<file path="src/rtl/cam_pkg.sv">
// Shared types and constants for the DVP test-pattern source.
package cam_pkg;

    typedef enum logic [1:0] {
        PatBars    = 2'd0,
        PatRamp    = 2'd1,
        PatSolid   = 2'd2,
        PatChecker = 2'd3
    } pattern_e;

    typedef enum logic [2:0] {
        StIdle,
        StVsync,
        StVback,
        StActive,
        StVfront
    } state_e;

    localparam logic [15:0] BarWhite   = 16'hFFFF;
    localparam logic [15:0] BarYellow  = 16'hFFE0;
    localparam logic [15:0] BarCyan    = 16'h07FF;
    localparam logic [15:0] BarGreen   = 16'h07E0;
    localparam logic [15:0] BarMagenta = 16'hF81F;
    localparam logic [15:0] BarRed     = 16'hF800;
    localparam logic [15:0] BarBlue    = 16'h001F;
    localparam logic [15:0] BarBlack   = 16'h0000;

    function automatic logic [15:0] bar_color(input logic [2:0] idx);
        logic [15:0] c;
        case (idx)
            3'd0:    c = BarWhite;
            3'd1:    c = BarYellow;
            3'd2:    c = BarCyan;
            3'd3:    c = BarGreen;
            3'd4:    c = BarMagenta;
            3'd5:    c = BarRed;
            3'd6:    c = BarBlue;
            default: c = BarBlack;
        endcase
        return c;
    endfunction

endpackage

</file>
<file path="src/rtl/camera_dvp_source_if.sv">
// DVP output bundle: pixel clock, syncs, data byte and end-of-frame pulse.
interface camera_dvp_source_if;
    logic       pclk_out;
    logic       vs_out;
    logic       hs_out;
    logic [7:0] data_out;
    logic       frame_done_out;

    modport source (output pclk_out, vs_out, hs_out, data_out, frame_done_out);
    modport sink   (input  pclk_out, vs_out, hs_out, data_out, frame_done_out);
endinterface

</file>
<file path="src/rtl/dvp_pattern_gen.sv">
// Combinational RGB565 test-pattern pixel for coordinate (x, y).
module dvp_pattern_gen
    import cam_pkg::*;
#(
    parameter int unsigned H_ACTIVE = 320
) (
    input  pattern_e    i_pattern,
    input  logic [15:0] i_x,
    input  logic [15:0] i_y,
    input  logic        i_fc,
    input  logic [15:0] i_color,
    output logic [15:0] o_pixel
);
    // Guard against zero-width bars on very narrow frames.
    localparam int unsigned BarW = (H_ACTIVE / 8 == 0) ? 1 : H_ACTIVE / 8;

    logic [15:0] w_bar_idx;
    logic [15:0] w_ramp;

    always_comb begin
        w_bar_idx = 16'(32'(i_x) / BarW);
        w_ramp    = 16'(32'(i_x) + 32'(i_y) * H_ACTIVE);
        o_pixel   = '0;
        unique case (i_pattern)
            PatBars:    o_pixel = bar_color((w_bar_idx > 16'd7) ? 3'd7 : w_bar_idx[2:0]);
            PatRamp:    o_pixel = w_ramp;
            PatSolid:   o_pixel = i_color;
            PatChecker: o_pixel = (i_x[3] ^ i_y[3] ^ i_fc) ? 16'hFFFF : 16'h0000;
            default:    o_pixel = '0;
        endcase
    end
endmodule

</file>
<file path="src/rtl/camera_dvp_source.sv">
// OV5640-style DVP transmitter: pclk divider, line/frame counters, sync FSM and
// registered byte-serial RGB565 output from an internal pattern generator.
module camera_dvp_source
    import cam_pkg::*;
#(
    parameter int unsigned H_ACTIVE = 320,
    parameter int unsigned V_ACTIVE = 240,
    parameter int unsigned H_BLANK  = 64,
    parameter int unsigned V_SYNC   = 2,
    parameter int unsigned V_BACK   = 4,
    parameter int unsigned V_FRONT  = 4,
    parameter int unsigned PCLK_DIV = 2
) (
    input  logic                       clk_in,
    input  logic                       rst_in,
    input  logic                       en_in,
    input  logic [1:0]                 pattern_in,
    input  logic [15:0]                color_in,
    camera_dvp_source_if.source        dvp
);
    localparam int unsigned LineLen  = 2 * H_ACTIVE + H_BLANK;
    localparam int unsigned FrameLen = V_SYNC + V_BACK + V_ACTIVE + V_FRONT;
    localparam int unsigned ActStart = V_SYNC + V_BACK;
    localparam int unsigned ActEnd   = ActStart + V_ACTIVE;
    localparam int unsigned BcW      = $clog2(LineLen + 1);
    localparam int unsigned LcW      = $clog2(FrameLen + 1);
    localparam int unsigned DivW     = $clog2(PCLK_DIV + 1);

    // Phase is a pure function of the frame line, so zero-length phases vanish.
    function automatic state_e phase_of(input int unsigned line);
        if (line < V_SYNC)   return StVsync;
        if (line < ActStart) return StVback;
        if (line < ActEnd)   return StActive;
        return StVfront;
    endfunction

    logic [DivW-1:0] r_div;
    logic            r_pclk;
    state_e          r_state;
    logic [BcW-1:0]  r_bc;
    logic [LcW-1:0]  r_lc;
    pattern_e        r_pat;
    logic [15:0]     r_color;
    logic            r_fc;
    logic            r_vs;
    logic            r_hs;
    logic [7:0]      r_data;
    logic            r_fd;

    logic            w_div_end;
    logic            w_fall;
    state_e          w_state_d;
    logic [BcW-1:0]  w_bc_d;
    logic [LcW-1:0]  w_lc_d;
    logic            w_latch;
    logic            w_last;
    pattern_e        w_pat_d;
    logic [15:0]     w_color_d;
    logic            w_fc_d;
    logic [15:0]     w_x;
    logic [15:0]     w_y;
    logic [15:0]     w_pixel;
    logic            w_hs_d;
    logic [7:0]      w_data_d;

    assign w_div_end = (r_div == DivW'(PCLK_DIV - 1));
    assign w_fall    = w_div_end & r_pclk;

    always_comb begin
        w_state_d = r_state;
        w_bc_d    = r_bc;
        w_lc_d    = r_lc;
        w_latch   = 1'b0;
        w_last    = 1'b0;
        if (r_state == StIdle) begin
            if (en_in) begin
                w_bc_d    = '0;
                w_lc_d    = '0;
                w_state_d = phase_of(0);
                w_latch   = 1'b1;
            end
        end else if (r_bc == BcW'(LineLen - 1)) begin
            w_bc_d = '0;
            if (r_lc == LcW'(FrameLen - 1)) begin
                w_last = 1'b1;
                w_lc_d = '0;
                if (en_in) begin
                    w_state_d = phase_of(0);
                    w_latch   = 1'b1;
                end else begin
                    w_state_d = StIdle;
                end
            end else begin
                w_lc_d    = r_lc + 1'b1;
                w_state_d = phase_of(32'(w_lc_d));
            end
        end else begin
            w_bc_d = r_bc + 1'b1;
        end
    end

    assign w_pat_d   = w_latch ? pattern_e'(pattern_in) : r_pat;
    assign w_color_d = w_latch ? color_in : r_color;
    assign w_fc_d    = r_fc ^ w_last;
    assign w_x       = 16'(32'(w_bc_d) >> 1);
    assign w_y       = 16'(32'(w_lc_d) - ActStart);
    assign w_hs_d    = (w_state_d == StActive) && (32'(w_bc_d) < 2 * H_ACTIVE);
    assign w_data_d  = !w_hs_d ? 8'h00 : (w_bc_d[0] ? w_pixel[7:0] : w_pixel[15:8]);

    dvp_pattern_gen #(
        .H_ACTIVE (H_ACTIVE)
    ) u_pattern_gen (
        .i_pattern (w_pat_d),
        .i_x       (w_x),
        .i_y       (w_y),
        .i_fc      (w_fc_d),
        .i_color   (w_color_d),
        .o_pixel   (w_pixel)
    );

    always_ff @(posedge clk_in) begin
        if (!rst_in) begin
            r_div   <= '0;
            r_pclk  <= 1'b0;
            r_state <= StIdle;
            r_bc    <= '0;
            r_lc    <= '0;
            r_pat   <= PatBars;
            r_color <= '0;
            r_fc    <= 1'b0;
            r_vs    <= 1'b0;
            r_hs    <= 1'b0;
            r_data  <= '0;
            r_fd    <= 1'b0;
        end else begin
            r_div <= w_div_end ? '0 : r_div + 1'b1;
            if (w_div_end) r_pclk <= ~r_pclk;
            r_fd <= w_fall & w_last;
            // Everything the receiver sees moves only on pclk falling edges.
            if (w_fall) begin
                r_state <= w_state_d;
                r_bc    <= w_bc_d;
                r_lc    <= w_lc_d;
                r_pat   <= w_pat_d;
                r_color <= w_color_d;
                r_fc    <= w_fc_d;
                r_vs    <= (w_state_d == StVsync);
                r_hs    <= w_hs_d;
                r_data  <= w_data_d;
            end
        end
    end

    assign dvp.pclk_out       = r_pclk;
    assign dvp.vs_out         = r_vs;
    assign dvp.hs_out         = r_hs;
    assign dvp.data_out       = r_data;
    assign dvp.frame_done_out = r_fd;
endmodule
</file>
<file path="src/flat_wrapper.sv">
// flat-port wrapper written by rule: the top's interface ports become plain ports
module camera_dvp_source_flat import cam_pkg::*;
#(
    parameter int unsigned H_ACTIVE = 320,
    parameter int unsigned V_ACTIVE = 240,
    parameter int unsigned H_BLANK  = 64,
    parameter int unsigned V_SYNC   = 2,
    parameter int unsigned V_BACK   = 4,
    parameter int unsigned V_FRONT  = 4,
    parameter int unsigned PCLK_DIV = 2
)
  (clk_in, rst_in, en_in, pattern_in, color_in, dvp_pclk_out, dvp_vs_out, dvp_hs_out, dvp_data_out, dvp_frame_done_out);
  camera_dvp_source_if dvp_i ();
  input  logic clk_in;
  input  logic rst_in;
  input  logic en_in;
  input  logic [1:0] pattern_in;
  input  logic [15:0] color_in;
  output wire logic [$bits(dvp_i.pclk_out)-1:0] dvp_pclk_out;
  output wire logic [$bits(dvp_i.vs_out)-1:0] dvp_vs_out;
  output wire logic [$bits(dvp_i.hs_out)-1:0] dvp_hs_out;
  output wire logic [$bits(dvp_i.data_out)-1:0] dvp_data_out;
  output wire logic [$bits(dvp_i.frame_done_out)-1:0] dvp_frame_done_out;
  assign dvp_pclk_out = dvp_i.pclk_out;
  assign dvp_vs_out = dvp_i.vs_out;
  assign dvp_hs_out = dvp_i.hs_out;
  assign dvp_data_out = dvp_i.data_out;
  assign dvp_frame_done_out = dvp_i.frame_done_out;
  camera_dvp_source #(.H_ACTIVE(H_ACTIVE), .V_ACTIVE(V_ACTIVE), .H_BLANK(H_BLANK), .V_SYNC(V_SYNC), .V_BACK(V_BACK), .V_FRONT(V_FRONT), .PCLK_DIV(PCLK_DIV)) u_core (.clk_in(clk_in), .rst_in(rst_in), .en_in(en_in), .pattern_in(pattern_in), .color_in(color_in), .dvp(dvp_i));
endmodule
</file>
<file path="config.mk">
export PLATFORM = ihp-sg13g2
export DESIGN_NAME = camera_dvp_source_flat
export DESIGN_NICKNAME = d
export VERILOG_FILES = /design/src/rtl/cam_pkg.sv /design/src/rtl/camera_dvp_source_if.sv /design/src/rtl/dvp_pattern_gen.sv /design/src/rtl/camera_dvp_source.sv /design/src/flat_wrapper.sv
export SDC_FILE = /design/constraint.sdc
export NUM_CORES = 1
export LEC_CHECK = 0
export BUFFER_PORTS_ARGS = -buffer_cell sg13g2_buf_4
export CAP_MARGIN = 20
export CORE_MARGIN = 30
export CORE_UTILIZATION = 45
export CTS_CLUSTER_SIZE = 5
export DETAILED_ROUTE_END_ITERATION = 16
export PLACE_DENSITY_LB_ADDON = 0.3
export SLEW_MARGIN = 40
export SYNTH_ARGS = -nofsm -noshare
export SYNTH_HDL_FRONTEND = slang
export SYNTH_HIERARCHICAL = 1
export SYNTH_SLANG_ARGS = --single-unit
export TNS_END_PERCENT = 20
</file>
<file path="constraint.sdc">
create_clock -name clk_in -period 3.9 [get_ports clk_in]
set_clock_uncertainty 0.2 [all_clocks]
set_input_delay 0.78 -clock clk_in [delete_from_list [all_inputs] [get_ports clk_in]]
set_output_delay 0.78 -clock clk_in [all_outputs]
set_load 0.02 [all_outputs]
</file>
==> results.toml, run 1 <==
[clocking]
clock_tree.buffer_depth = 2
clk-insertion-delay-late_ns = 0.19
clk_pin_slew_worst_setup_hold_paths_ns = 0.04
cts_root_buffer = "sg13g2_buf_8"
ctsHoldBuffers = 0
clock_tree.htree_level_count = 3
cts.sink_count = 54
tritoncts = "built"
cts_made_buffers = 9

[power_and_ir_drop]
seq_power_share = 0.547
p_clk_frac = 0.222
power.static_leakage_nw = 807
power_density_nw_per_um2 = 119
cellInternalPower_w = 0.00107
ir_worst_vdd_mv = 1.95
switching_part_of_the_total = 0.247
power_frac_comb = 0.230
p_sw_w = 0.000353

[setup_path]
terminus_of_the_critical_flop_to_flop_path = "u_core/dvp.data_out[7]$_SDFFE_PN0P_"
crit_path_max_fo = 8
regToRegStartpoint = "u_core/r_bc[3]$_SDFFE_PN0P_"
worstPathRequired_ns = 3.78
critical-path-slowest-cell = "sg13g2_o21ai_1"
reg2reg_setup_slack_ns = 0.23
end_kind = "flop"
start_kind = "primary input"
cpPeakStageDelay_ns = 0.23
type_of_the_setup_path_with_the_least_slack = "primary input to flop"
reg2reg_depth = 25
critical_path_arrival_ns = 3.58

[layout]
n_antenna_cell = 0
instances_no_fill = 1012
regArea_um2 = 2650
multi_input_area_um2 = 7200
drive_gt1_frac = 0.0702
fillers = 1501
syn_to_final_growth_pct = 8.34
nets = 1033

[routing]
drt_pre_antenna_iters = 4
routedWlPerCell_um = 23.5
num_vias = 6476
route.antenna.remaining_nets = 0
remaining_drc_errors = 0
drt_wl_total_um = 23800
vias_per_cell = 6.40
drt_first_iter_violations = 432

[timing]
fin_tns_setup_ns = 0
hold-worst-slack_ns = 0.0762
finalMaxSlewViolations = 0
maximum_achievable_frequency_ghz = 0.270
min_period_ns = 3.71
report.final.hold_viol_count = 0
final.period_utilization = 0.950
slew_at_the_pin_closest_to_its_max_slew_limit_ns = 0.346
max-slew-margin-rel = 0.862
finalSetupViolations = 0
drv_fanout = 0

[outcome]
outcome = "complete, no violations"

[floorplan]
num_rows = 41
dieWidth_um = 217
die_height_um = 217
io_pins = 33
initial_core_util = 0.456
area_inside_the_core_boundary_um2 = 24200
floorplan.die_area_um2 = 46900
nWellTaps = 0

[global_route]
antenna_found_initial = 0
first_global_vias = 6244
global_route.usage.total = 0.0662
remaining_global_route_overflow = 0
grt_start_max_net_pins = 20
first_pass_grt_wire_length_um = 37900

[synth]
synth-seq-area-share = 0.240
synth.avg_cell_area_um2 = 12.2
yosysWarnings = 5
synth-main-ff-cell = "sg13g2_dfrbpq_1"
syn_area_um2 = 11000
yosysTopAreaCell = "sg13g2_dfrbpq_1"
ys_seq_elements = 54
ys_top_cells_by_area = "sg13g2_dfrbpq_1, sg13g2_o21ai_1, sg13g2_nor2_1"
synthesized_netlist_cell_count = 901
unique_masters_post_synth = 42
synth_top_cell_area_share = 0.240

[worst_hold_path]
hold-path-cell-count = 1
whs_endpoint = "u_core/r_div[0]$_SDFF_PP0_"
worst_hold_path_startpoint = "u_core/r_div[0]$_SDFF_PP0_"
hold_path.class = "flop to flop"

[placed_design]
number_of_cells_in_the_design_after_placement = 991
gp_routability_congestion = 0.489
port_buffers = 32
dp_hpwl_um = 18800

[run]
cap_violations = 0
==> logic make-up (layout without fill, tap and decap cells) <==
family | after synthesis | in the layout | share of synthesized area
AND/OR/NAND/NOR | 426 | 426 | 0.352
XOR/XNOR | 44 | 44 | 0.0579
other | 2 | 68 | 0.00132
flip-flops | 54 | 54 | 0.240
multiplexers | 16 | 16 | 0.0284
buffers and inverters | 131 | 176 | 0.108
AO/OA/AOI/OAI | 228 | 228 | 0.213
==> cell usage in the layout, fill, tap and decap left out, types with 35 or more instances in the layout <==
cell type / netlist / routed
sg13g2_xnor2_1: 35 / 35
sg13g2_tiehi: 1 / 54
sg13g2_dfrbpq_1: 54 / 52
sg13g2_nor2_1: 81 / 81
sg13g2_nand2_1: 77 / 77
sg13g2_o21ai_1: 90 / 90
sg13g2_a22oi_1: 37 / 37
sg13g2_buf_1: 57 / 94
sg13g2_nand3_1: 64 / 64
sg13g2_a21oi_1: 54 / 53
sg13g2_nand2b_1: 37 / 37
==> per-stage QoR <==
stage | cell area, µm² | util | total power (W) | setup WS, ns
detailed placement | 11600 | 0.481 | 0.00110 | 0.00130
CTS | 11900 | 0.490 | 0.00142 | 0.101
global route | 12000 | 0.494 | 0.00149 | -0.0466
global placement | 11600 | 0.481 | 0.00110 | 0.0610
finish | 12000 | 0.494 | 0.00143 | 0.194
floorplan | 11500 | - | 0.00105 | 0.190
==> cell usage after synthesis (8+ instances only) <==
library cell and instances:
sg13g2_a21o_1 21, sg13g2_a21oi_1 54, sg13g2_a221oi_1 24, sg13g2_a22oi_1 37
sg13g2_and2_1 33, sg13g2_and3_1 26, sg13g2_and4_1 8, sg13g2_buf_1 57
sg13g2_buf_2 24, sg13g2_buf_8 10, sg13g2_dfrbpq_1 54, sg13g2_inv_1 31
sg13g2_mux2_1 13, sg13g2_nand2_1 77, sg13g2_nand2b_1 37, sg13g2_nand3_1 64
sg13g2_nand4_1 17, sg13g2_nor2_1 81, sg13g2_nor2b_1 16, sg13g2_nor3_1 21
sg13g2_nor4_1 12, sg13g2_o21ai_1 90, sg13g2_or2_1 12, sg13g2_xnor2_1 35
sg13g2_xor2_1 9
==> worst max-delay path: cells and delay by family <==
| family | cells | cell delay (ns) |
|---|---|---|
| xor+xnor | 3 | 0.46 |
| simple gates | 5 | 0.46 |
| buf+inv | 6 | 0.54 |
| mux | 1 | 0.13 |
| compound gates | 10 | 1.24 |
==> power by group through the flow <==
stage	Clock (W)	Combinational [W]	Sequential [W]
floorplan	0	0.000265	0.000786
global placement	0	0.000307	0.000789
global route	0.000344	0.000365	0.000783
finish	0.000318	0.000329	0.000782
CTS	0.000328	0.000308	0.000781
detailed placement	0	0.000307	0.000789
==> state kept, by name (all words and copies together), names as in the netlist <==
name	flops
u_core/r_color	16
u_core/r_bc	10
u_core/dvp.data_out	8
u_core/r_lc	8
u_core/r_state	3
u_core/r_div	2
u_core/r_pat	2
u_core/dvp.frame_done_out	1
u_core/dvp.hs_out	1
u_core/dvp.pclk_out	1
u_core/dvp.vs_out	1
u_core/r_fc	1
==> cell type report <==
type | count | share of cell area
Clock inverter | 2 | 0.000911
Clock buffer | 9 | 0.0178
Multi-Input combinational cell | 714 | 0.602
Timing Repair Buffer | 133 | 0.102
Inverter | 32 | 0.0147
Sequential cell | 54 | 0.222
Tie cell | 68 | 0.0413
==> routing by layer <==
metal,share of wire,wire length [µm],global-route usage,up-vias
Metal5,0.00046,11,0,-
Metal4,0.047,1110,0.00137,2
Metal3,0.42,9910,0.101,183
Metal2,0.54,12800,0.170,2957
Metal1,-,-,-,3334
==> how the worst max path moves through the flow <==
stage / slack [ns] / to / cells past startpoint / startpoint
CTS: 0.10 / u_core/dvp.data_out[7]$_SDFFE_PN0P_ / 24 / u_core/r_bc[2]$_SDFFE_PN0P_
global route: -0.05 / u_core/dvp.data_out[7]$_SDFFE_PN0P_ / 25 / u_core/r_bc[3]$_SDFFE_PN0P_
floorplan: 0.19 / u_core/dvp.data_out[7]$_SDFFE_PN0P_ / 25 / en_in
detailed placement: 0.001 / u_core/dvp.data_out[7]$_SDFFE_PN0P_ / 24 / en_in
finish: 0.19 / u_core/dvp.data_out[7]$_SDFFE_PN0P_ / 25 / en_in
global placement: 0.06 / u_core/dvp.data_out[7]$_SDFFE_PN0P_ / 24 / en_in
==> repair_timing <==
action | 4_1_cts | 5_1_grt
resized for setup | 0 | 10
setup buffers | 0 | 10
endpoints found under the hold margin | 0 | 0
endpoints found under the setup margin | 0 | 3
(Power assumes the default switching activity.)
==> inputs of run 2 (changes only) <==
Clock period 3.9 ns to 4.1 ns, I/O delays scaled along.
==> results.toml, run 2 (synthesized netlist as in run 1, its figures left out) <==
[outcome]
outcome = "complete, no violations"

[setup_path]
cpLargestDelayFamily = "compound AO/OA/AOI/OAI gates"
critical_path_arrival_ns = 3.69
reg2reg_depth = 25
crit_buf_inv = 4
crit_path_max_fo = 8
worstPathRequired_ns = 3.97
crit_path_frequent_cell = "sg13g2_a22oi_1"
cpPeakStageDelay_ns = 0.22
start_kind = "primary input"
end_kind = "flop"
critical-path-slowest-cell = "sg13g2_a221oi_1"
crit_cells = 25
type_of_the_setup_path_with_the_least_slack = "primary input to flop"

[timing]
slew_at_the_pin_closest_to_its_max_slew_limit_ns = 0.381
final.period_utilization = 0.931
drv_fanout = 0
report.final.hold_viol_count = 0
min_period_ns = 3.82
hold-worst-slack_ns = 0.0776
finalSetupViolations = 0
fin_tns_setup_ns = 0
rsz_0062_raised_after_global_routing = "no"
max-slew-margin-rel = 0.848
finalMaxSlewViolations = 0
maximum_achievable_frequency_ghz = 0.262

[clocking]
cts_root_buffer = "sg13g2_buf_8"
tritoncts = "built"
cts_made_buffers = 9
clk-insertion-delay-late_ns = 0.19
clock_tree.htree_level_count = 3
ctsHoldBuffers = 0
clock_tree.buffer_depth = 2
clk_pin_slew_worst_setup_hold_paths_ns = 0.03
cts.sink_count = 54

[layout]
layout_top_registers = "u_core/r_color x16, u_core/r_bc x10"
n_antenna_cell = 0
syn_to_final_growth_pct = 7.38
largest_register_ff_count = 16
nets = 1019
instances_no_fill = 998
layout.cells.most_common = "sg13g2_o21ai_1"
top_register = "u_core/r_color"
drive_gt1_frac = 0.0641
final_cell_mix = "sg13g2_o21ai_1, sg13g2_buf_1, sg13g2_nor2_1"
fillers = 1533

[floorplan]
floorplan.die_area_um2 = 46900
num_rows = 41
dieWidth_um = 217
die_height_um = 217
initial_core_util = 0.456
nWellTaps = 0
area_inside_the_core_boundary_um2 = 24200
io_pins = 33

[routing]
vias_per_cell = 6.38
num_vias = 6370
drt_wl_total_um = 23600
remaining_drc_errors = 0
routedWlPerCell_um = 23.6
drt_pre_antenna_iters = 4
route.antenna.remaining_nets = 0
drt_first_iter_violations = 427

[worst_hold_path]
hold-path-cell-count = 1
hold_path.class = "flop to flop"

[power_and_ir_drop]
ir_worst_vdd_mv = 2.50
power_density_nw_per_um2 = 114
power.total_w = 0.00135
power.static_leakage_nw = 806

[global_route]
first_pass_grt_wire_length_um = 37700
first_global_vias = 6221
antenna_found_initial = 0
global_route.usage.total = 0.0660
remaining_global_route_overflow = 0
grt_start_max_net_pins = 20

[placed_design]
dp_hpwl_um = 18900
port_buffers = 32
number_of_cells_in_the_design_after_placement = 980
gp_routability_congestion = 0.493

[run]
cap_violations = 0
[run 2: cell count changes in the layout (fill, tap and decap cells not counted), sizes merged]
cell | before | now
buf | 142 | 128
[run 2: metal layers]
layer   up-vias  global-route usage  wire (µm)
Metal5        -                   0          0
Metal4        0                   0       1210
Metal3      186               0.100       9840
Metal2     2875               0.171      12500
Metal1     3309                   -          -
[run 2: what timing repair did]
item,4_1_cts,5_1_grt
resized for setup,0,1
endpoints found under the setup margin,0,2
setup buffers,0,7
[run 2: stage by stage]
step | setup WS [ns] | utilization | cell area (µm²)
floorplan | 0.350 | - | 11500
global placement | 0.166 | 0.478 | 11500
detailed placement | 0.0182 | 0.478 | 11500
CTS | 0.204 | 0.487 | 11800
global route | 0.0218 | 0.490 | 11800
finish | 0.282 | 0.490 | 11800
[run 2: worst register-to-register path, stage by stage (launching register included)]
cell and delay, ns:
sg13g2_dfrbpq_1 0.25, sg13g2_and3_1 0.16, sg13g2_buf_1 0.16, sg13g2_and4_2 0.27
sg13g2_a21oi_2 0.16, sg13g2_a221oi_1 0.22, sg13g2_buf_1 0.16, sg13g2_a21o_1 0.14
sg13g2_nor2b_1 0.16, sg13g2_a22oi_1 0.12, sg13g2_a21o_1 0.16, sg13g2_a21oi_1 0.13
sg13g2_a21oi_1 0.09, sg13g2_o21ai_1 0.19, sg13g2_buf_1 0.15, sg13g2_o21ai_1 0.07
sg13g2_a22oi_1 0.10, sg13g2_a22oi_1 0.09, sg13g2_xnor2_1 0.12, sg13g2_xnor2_1 0.11
sg13g2_a22oi_1 0.09, sg13g2_nand2_1 0.08, sg13g2_mux2_1 0.13, sg13g2_o21ai_1 0.05
sg13g2_nor2_1 0.05, sg13g2_a21o_1 0.11
[run 2: worst paths after layout]
path | startpoint | end | slack, ns
min reg2reg | u_core/r_div[0]$_SDFF_PP0_ | u_core/r_div[0]$_SDFF_PP0_ | 0.08
min | u_core/r_div[0]$_SDFF_PP0_ | u_core/r_div[0]$_SDFF_PP0_ | 0.08
max | en_in | u_core/dvp.data_out[7]$_SDFFE_PN0P_ | 0.28
max reg2reg | u_core/r_bc[0]$_SDFFE_PN0P_ | u_core/dvp.data_out[7]$_SDFFE_PN0P_ | 0.31
[run 2: cell type report]
cell class / instances / area, µm² / share of cell area
Multi-Input combinational cell: 714 / 7190 / 0.606
Sequential cell: 54 / 2650 / 0.223
Inverter: 32 / 176 / 0.0149
Clock buffer: 9 / 212 / 0.0179
Tie cell: 68 / 494 / 0.0416
Timing Repair Buffer: 119 / 1120 / 0.0949
Clock inverter: 2 / 10.9 / 0.000919
[run 2: power breakdown]
part           total, W  internal [W]  switching [W]
clock          0.000299      0.000163       0.000135
sequential     0.000745      0.000735     0.00000973
combinational  0.000306      0.000121       0.000185
total           0.00135       0.00102       0.000330
